## src/rtl/led_matrix_scan.sv

```systemverilog
// RGB LED matrix row-scan driver: per-channel PWM, double-buffered frame store.
// Optional anti-ghosting blank phase per row: define LED_SCAN_BLANK_EN.
module led_matrix_scan #(
  parameter int ROWS     = 8,
  parameter int COLS     = 8,
  parameter int PWM_BITS = 2,
  localparam int RW = $clog2(ROWS),
  localparam int CW = (COLS > 1) ? $clog2(COLS) : 1,
  localparam int PW = 3 * PWM_BITS
) (
  input  logic            kclk,
  input  logic            rst,
  input  logic            enable,
  input  logic            wr_en,
  input  logic [RW-1:0]   wr_row,
  input  logic [CW-1:0]   wr_col,
  input  logic [PW-1:0]   wr_data,
  input  logic            swap_req,
  output logic            swap_ack,
  output logic            frame_start,
  output logic [COLS-1:0] R,
  output logic [COLS-1:0] G,
  output logic [COLS-1:0] B,
  output logic [RW:0]     sele
);

  localparam int NSLOT = (1 << PWM_BITS) - 1;
`ifdef LED_SCAN_BLANK_EN
  localparam int NPH = NSLOT + 1;
`else
  localparam int NPH = NSLOT;
`endif
  localparam logic [PWM_BITS-1:0] PH_FIRST = '0;
  localparam logic [PWM_BITS-1:0] PH_LAST  = PWM_BITS'(NPH - 1);
  localparam logic [RW-1:0]       ROW_LAST = RW'(ROWS - 1);

  logic [PW-1:0]       buf_mem [2][ROWS][COLS];
  logic                front;
  logic [RW-1:0]       row;
  logic [PWM_BITS-1:0] phase;
  logic                at_last;
  logic                wrap;
  logic                wr_ok;
  logic                blank;
  logic [PWM_BITS-1:0] slot;
  logic [COLS-1:0]     r_nxt;
  logic [COLS-1:0]     g_nxt;
  logic [COLS-1:0]     b_nxt;
  logic [PW-1:0]       pix;

  assign at_last = (phase == PH_LAST);
  assign wrap    = at_last && (row == ROW_LAST);
  assign wr_ok   = wr_en && (32'(wr_row) < 32'(ROWS)) && (32'(wr_col) < 32'(COLS));

  // Back buffer is ~front sampled before the edge, so a write on the swap
  // edge lands in the buffer that becomes the new front.
  always_ff @(posedge kclk) begin
    if (wr_ok) buf_mem[~front][wr_row][wr_col] <= wr_data;
  end

  always_ff @(posedge kclk or posedge rst) begin
    if (rst) begin
      row   <= '0;
      phase <= PH_FIRST;
      front <= 1'b0;
    end else begin
      if (at_last) begin
        phase <= PH_FIRST;
        row   <= wrap ? '0 : row + RW'(1);
      end else begin
        phase <= phase + PWM_BITS'(1);
      end
      if (wrap && swap_req) front <= ~front;
    end
  end

`ifdef LED_SCAN_BLANK_EN
  assign blank = (phase == PH_FIRST);
  assign slot  = phase - PWM_BITS'(1);
`else
  assign blank = 1'b0;
  assign slot  = phase;
`endif

  always_comb begin
    r_nxt = '0;
    g_nxt = '0;
    b_nxt = '0;
    pix   = '0;
    for (int unsigned c = 0; c < COLS; c++) begin
      pix      = buf_mem[front][row][c];
      r_nxt[c] = pix[PW-1 -: PWM_BITS] > slot;
      g_nxt[c] = pix[2*PWM_BITS-1 -: PWM_BITS] > slot;
      b_nxt[c] = pix[PWM_BITS-1:0] > slot;
    end
  end

  always_ff @(posedge kclk or posedge rst) begin
    if (rst) begin
      R           <= '0;
      G           <= '0;
      B           <= '0;
      sele        <= '0;
      swap_ack    <= 1'b0;
      frame_start <= 1'b0;
    end else begin
      R           <= (enable && !blank) ? r_nxt : '0;
      G           <= (enable && !blank) ? g_nxt : '0;
      B           <= (enable && !blank) ? b_nxt : '0;
      sele        <= {enable, row};
      swap_ack    <= wrap && swap_req;
      frame_start <= (row == '0) && (phase == PH_FIRST);
    end
  end

endmodule

```

## config.mk

```make
export PLATFORM = asap7
export DESIGN_NAME = led_matrix_scan
export DESIGN_NICKNAME = d
export VERILOG_FILES = /design/src/rtl/led_matrix_scan.sv
export SDC_FILE = /design/constraint.sdc
export NUM_CORES = 1
export LEC_CHECK = 0
export CAP_MARGIN = 20
export CORE_UTILIZATION = 51
export CORNER = TC
export DETAILED_ROUTE_END_ITERATION = 7
export DONT_BUFFER_PORTS = 1
export MAX_ROUTING_LAYER = M5
export PLACE_DENSITY = 0.77
export SLEW_MARGIN = 20
export SYNTH_ARGS = -nofsm -noshare
export SYNTH_HDL_FRONTEND = slang
export SYNTH_SLANG_ARGS = --single-unit
```

## constraint.sdc

```tcl
# times in ps, capacitances in fF
create_clock -name kclk -period 830 [get_ports kclk]
set_clock_uncertainty 15 [all_clocks]
set_input_delay 41.5 -clock kclk [delete_from_list [all_inputs] [get_ports kclk]]
set_output_delay 41.5 -clock kclk [all_outputs]
set_load 0.5 [all_outputs]
```

==> results of run 1 <==
-- final cells by class --
class                   count  area [um^2]
fillers                  5031          507
multi-input cells        2771          262
flip-flops and latches    804          238
clock buffers              73         18.2
inverters                 235         10.4
well taps                 301         8.78
repair buffers             60         7.48
tie cells                  36         1.57
clock inverters             4        0.321
-- layout by cell type, fill, tap and decap left out, drive strengths merged --
cell type	count
AO21	812
DFFHQN	768
NOR2	569
NAND2	390
AND2	257
INV	239
OA211	200
OA21	158
BUF	133
AND3	112
OR3	63
AOI221	38
DFFASRHQN	36
TIEHI	36
AO32	27
AO221	20
AOI22	19
OR2	19
OAI21	18
AO222	13
AND4	11
AO22	10
AO33	6
OR4	6
AO211	5
XNOR2	3
OAI22	3
AOI21	3
OA33	3
MAJ	3
AND5	3
-- state kept, by name, summed over array words and instances, names as in the netlist, 2 cells and up --
signal	count
B	8
buf_mem	768
G	8
R	8
phase	2
sele	4
row	3
-- power breakdown --
group / total [uW] / internal [uW] / switching, uW
logic: 433 / 243 / 189
clock network: 854 / 457 / 397
registers: 1430 / 1330 / 92.7
-- synth_stat cells (63+ instances only) --
master      n
AO21x1    812
DFFHQNx1  768
NOR2x1    569
NAND2x1   390
BUFx2     302
AND2x2    257
INVx1     233
OA211x2   200
OA21x2    158
AND3x1    111
BUFx3      65
OR3x1      63
-- critical path: stages (launching register included) --
cell,delay (ps)
DFFASRHQNx1,90
INVx5,59
BUFx3,59
OA211x2,86
AO21x1,24
AO32x1,33
AO221x1,31
OA211x2,36
-- kinds of logic after synthesis --
kind of cell               Yosys count  share of synthesized area [%]
and+or+nand+nor                   1430                           23.2
AOI/OAI and AO/OA                 1335                           25.2
DFF                                804                           44.0
buffers and inverters              615                           7.46
xor gates and xnor gates             3                         0.0890
adders and majority gates            3                         0.0729
other                                1                        0.00810
-- through the flow --
stage               total power [uW]  cells  hold WS [ps]  utilization, %  cell area, um^2
CTS                             2710   4270        0.0180            51.7              544
detailed placement              1860   4168          18.3            49.7              523
global route                    2770   4284          2.44            51.9              547
global placement                1860   4168          18.5            49.7              523
floorplan                       1850   4226          16.1               -              542
finish                          2710   4284          7.74            51.9              547
-- per-layer routing --
metal / vias up / part of all wire [%] / GRT usage (%)
M5: 0 / 1.6 / 1.46
M7: - / 0 / -
M2: 19841 / 39 / 30.2
M4: 146 / 12 / 2.28
M3: 2411 / 48 / 23.9
M6: 0 / 0 / -
M1: 13500 / - / -
-- final timing paths --
kind	slack (ps)	cells after the start	endpoint	start
min reg2reg	39	1	buf_mem[1][52]	buf_mem[1][52]
min	8	4	buf_mem[1][159]	wr_row[2]
max	332	7	B[1]	front
min in group asynchronous	21	4	G[2]	rst
max in group asynchronous	728	4	B[5]	rst
max reg2reg	332	7	B[1]	front
-- timing repair --
item | in CTS | in global routing
endpoints found under the hold margin | 831 | 51
hold buffers | 25 | 8
setup buffers | 0 | 0
==> flow_metrics.py, run 1 <==
metrics = {
    "outcome": {
        "status": "finished clean",
    },
    "cts": {
        "cts_buffers": 43,
        "root_buffer": "BUFx8",
        "clkSinkCount": 804,
        "clk_pin_slew_ps": 18,
        "clockBufferDepth": 3,
        "cts_tree": "done",
        "h-tree-depth": 2,
        "insertion_delay_ps": 107,
    },
    "place": {
        "place_congestion": 0.626,
        "dpl.hpwl_mm": 6.94,
        "io_buffers": 0,
        "place_ws_ps": 364,
    },
    "route": {
        "wl_m3_mm": 5.82,
        "dr_total_vias": 35898,
        "drt-vias-per-instance": 8.38,
        "m2Wirelength_mm": 4.69,
        "m4_length_mm": 1.47,
        "drc": 0,
        "drt-pass1-iter-count": 4,
        "ant_nets": 0,
        "wl_per_cell_um": 2.84,
        "wirelength_mm": 12.2,
        "initialDrtViolationCount": 975,
    },
    "timing": {
        "clock.fmax_mhz": 2010,
        "final_hold_viol_count": 0,
        "grt_setup_unrepaired": "no",
        "post-route-min-period_ps": 498,
        "setup_slack_ps": 332,
        "fin_crit_sh_pct": 60.0,
        "worst_slew_margin_rel_pct": 0.977,
        "slew_violations": 0,
        "setup_viol": 0,
        "tns_ps": 0,
        "worst_pin_slew_ps": 317,
    },
    "die": {
        "die_w_um": 34.5,
        "row_count": 120,
        "dieArea_um2": 1190,
        "ios": 47,
        "start_util_pct": 51.3,
        "fp.coreArea_um2": 1050,
        "die_height_um": 34.5,
    },
    "yosys": {
        "synth-seq-area-share_pct": 44.0,
        "netlist_instances": 4191,
        "ys_warn_count": 1,
        "synth_area_leaders": "DFFHQNx1 (41%), AO21x1 (13%), NOR2x1 (9.2%)",
        "synthesis.area_um2": 540,
        "synthFlopType": "DFFHQNx1",
        "synth_top_area_share_pct": 41.4,
        "ys_ff_latch": 804,
        "yosysTopAreaCell": "DFFHQNx1",
        "async_reset_ff_share_pct": 4.48,
        "avgSynthCellArea_um2": 0.129,
        "synth_cell_types": 37,
    },
    "finish": {
        "diodes": 0,
        "nets": 3968,
        "area_growth_syn_to_layout_pct": 1.19,
        "drive_gt1_share_pct": 20.3,
    },
    "global_route": {
        "grt_pass1_vias": 30504,
        "grt_start_max_net_pins": 154,
        "overflow": 0,
        "grt_pass1_wl_mm": 17.9,
        "track_usage_pct": 15.5,
    },
    "setup_path": {
        "crit_fanout": 66,
        "crit_required_ps": 902,
        "start_kind": "register",
        "critPathArrivalTime_ps": 569,
        "critPathKind": "reg -> reg",
        "end_kind": "register",
    },
    "job": {
        "maxCapViolCount": 0,
    },
    "worst_hold_path": {
        "hold_path.class": "in -> reg",
    },
    "pwr": {
        "powerDensity_nw_per_um2": 4960,
        "peakVddDrop_mv": 4.35,
        "leakage_uw": 0.487,
    },
}
No activity file was read; power rests on OpenSTA's default activity.
==> run 2: changes to the inputs <==
--- a/config.mk
+++ b/config.mk
@@ -11,7 +11,7 @@
 export DETAILED_ROUTE_END_ITERATION = 7
 export DONT_BUFFER_PORTS = 1
 export MAX_ROUTING_LAYER = M5
-export PLACE_DENSITY = 0.77
+export PLACE_DENSITY = 0.79
 export SLEW_MARGIN = 20
 export SYNTH_ARGS = -nofsm -noshare
 export SYNTH_HDL_FRONTEND = slang
==> constraint.sdc (replaced) <==
# times in ps, capacitances in fF
create_clock -name kclk -period 415 [get_ports kclk]
set_clock_uncertainty 15 [all_clocks]
set_input_delay 20.75 -clock kclk [delete_from_list [all_inputs] [get_ports kclk]]
set_output_delay 20.75 -clock kclk [all_outputs]
set_load 0.5 [all_outputs]
==> flow_metrics.py, run 2 (synthesized netlist as in run 1, its figures left out) <==
metrics = {
    "outcome": {
        "status": "finished with violations",
        "violations": "slew limit, setup timing",
    },
    "setup_path": {
        "crit_required_ps": 491,
        "cp_cell_sequence": "BUFx6f, INVx5, BUFx24, OA211x2, OA33x2, OA211x2, MAJx2, AND2x2",
        "crit_fanout": 69,
        "path_common_cell": "OA211x2",
        "critPathTopFamily": "compound AO/OA/AOI/OAI gates",
        "start_kind": "register",
        "critPathArrivalTime_ps": 505,
        "max_stage_delay_ps": 77,
        "end_kind": "register",
        "critPathKind": "reg -> reg",
        "cp_slowest_cell": "OA211x2",
        "cp.buffers_inverters": 3,
    },
    "route": {
        "m4_length_mm": 1.51,
        "wl_m3_mm": 5.79,
        "drt-vias-per-instance": 8.27,
        "dr_total_vias": 36117,
        "drt-pass1-iter-count": 4,
        "drc": 0,
        "ant_nets": 0,
        "wirelength_mm": 12.0,
        "wl_per_cell_um": 2.74,
        "initialDrtViolationCount": 952,
        "m2Wirelength_mm": 4.43,
    },
    "finish": {
        "fin_util_pct": 52.9,
        "fin_area_um2": 557,
        "drive_gt1_share_pct": 22.0,
        "largest_register_ffs": 768,
        "final_cell_mix": "AO21x1 (812), DFFHQNx1 (768), NOR2x1 (569), NAND2x1 (390), AND2x2 (257)",
        "final_common_cell": "AO21x1",
        "nets": 4050,
        "diodes": 0,
        "area_growth_syn_to_layout_pct": 3.11,
        "final_cells": 4369,
        "top_register": "buf_mem",
    },
    "timing": {
        "clock.fmax_mhz": 2330,
        "hold_slack_ps": 4.41,
        "grt_setup_unrepaired": "no",
        "setup_slack_ps": -13.4,
        "final_hold_viol_count": 0,
        "post-route-min-period_ps": 428,
        "slew_violations": 70,
        "worst_slew_margin_rel_pct": -49.4,
        "fin_crit_sh_pct": 103,
        "worst_pin_slew_ps": 478,
        "setup_viol": 2,
    },
    "global_route": {
        "grt_start_max_net_pins": 128,
        "overflow": 0,
        "grt_pass1_vias": 31033,
        "track_usage_pct": 15.2,
        "grt_pass1_wl_mm": 17.8,
    },
    "worst_hold_path": {
        "hold_path.class": "in -> reg",
    },
    "die": {
        "die_height_um": 34.5,
        "dieArea_um2": 1190,
        "die_w_um": 34.5,
        "fp.coreArea_um2": 1050,
        "ios": 47,
        "row_count": 120,
        "start_util_pct": 51.3,
    },
    "place": {
        "dp.cells": 4214,
        "place_congestion": 0.629,
        "io_buffers": 0,
        "dpl.hpwl_mm": 7.15,
        "post_dp_cell_area_um2": 529,
    },
    "pwr": {
        "powerDensity_nw_per_um2": 9860,
        "pwr-share-seq_pct": 51.9,
        "power.switching_uw": 1390,
        "peakVddDrop_mv": 8.71,
        "leakage_uw": 0.506,
        "internal_power_uw": 4100,
        "swShare_pct": 25.3,
        "clkPwrFrac_pct": 32.0,
        "p_comb_share_pct": 16.0,
    },
    "cts": {
        "insertion_delay_ps": 103,
        "postCtsHoldBufs": 60,
        "cts_buffers": 43,
        "root_buffer": "BUFx8",
        "clk_pin_slew_ps": 20,
        "clockBufferDepth": 3,
        "cts_setup_buffers": 0,
        "cts_tree": "done",
        "clkSinkCount": 804,
        "h-tree-depth": 2,
    },
    "job": {
        "maxCapViolCount": 0,
    },
}
run 2: cell types whose count changed in the layout (fill, tap and decap cells not counted), moves of 2 or more:
cell,change
BUFx10,+3
INVx8,+2
BUFx6f,+10
BUFx24,+5
BUFx8,+4
INVx3,+5
BUFx2,+28
BUFx3,+26
run 2: stage by stage:
step / setup slack (ps) / TNS [ps] / total power [uW]
2_1_floorplan: 82.5 / 0 / 3700
6_report: -13.4 / -18.6 / 5490
4_1_cts: 40.2 / 0 / 5480
5_1_grt: 17.1 / 0 / 5600
3_3_place_gp: 46.9 / 0 / 3730
3_5_place_dp: 46.6 / 0 / 3740
run 2: worst paths after layout:
kind                           startpoint              end  slack (ps)  depth (start not counted)
max                                 front             R[6]         -13                          8
min                            wr_data[3]  buf_mem[1][177]           4                          6
max reg2reg                         front             R[6]         -13                          8
min reg2reg                buf_mem[1][52]   buf_mem[1][52]          39                          1
max in group asynchronous             rst             B[7]         290                          9
min in group asynchronous             rst          sele[1]          16                          8
run 2: power by group through the flow:
stage          logic [uW]  registers (uW)  clock network (uW)
2_1_floorplan         796            2910                   0
3_3_place_gp          798            2930                   0
3_5_place_dp          808            2930                   0
4_1_cts               867            2860                1760
5_1_grt               918            2860                1820
6_report              880            2850                1760
run 2: area by class of cell:
class / instances / area [um^2]
clock buffer: 67 / 18.2
clock inverter: 13 / 1.46
fill: 4967 / 496
inverter: 235 / 10.4
multi-input combinational: 2771 / 262
sequential: 804 / 238
tap: 301 / 8.78
tie: 36 / 1.57
timing repair buffer: 142 / 16.8
run 2: tightest hold or removal path, cell delays in order:
cell and delay, ps:
BUFx2 15, BUFx2 17, BUFx2 18, BUFx8 24, BUFx2 20, AO21x1 20
run 2: metal layers:
metal	up-vias	share of wire (%)	track usage, %
M1	13667	-	-
M2	19927	37	28.4
M3	2333	48	23.8
M4	190	13	2.92
M5	0	1.8	1.65
M6	0	0	-
M7	-	0	-
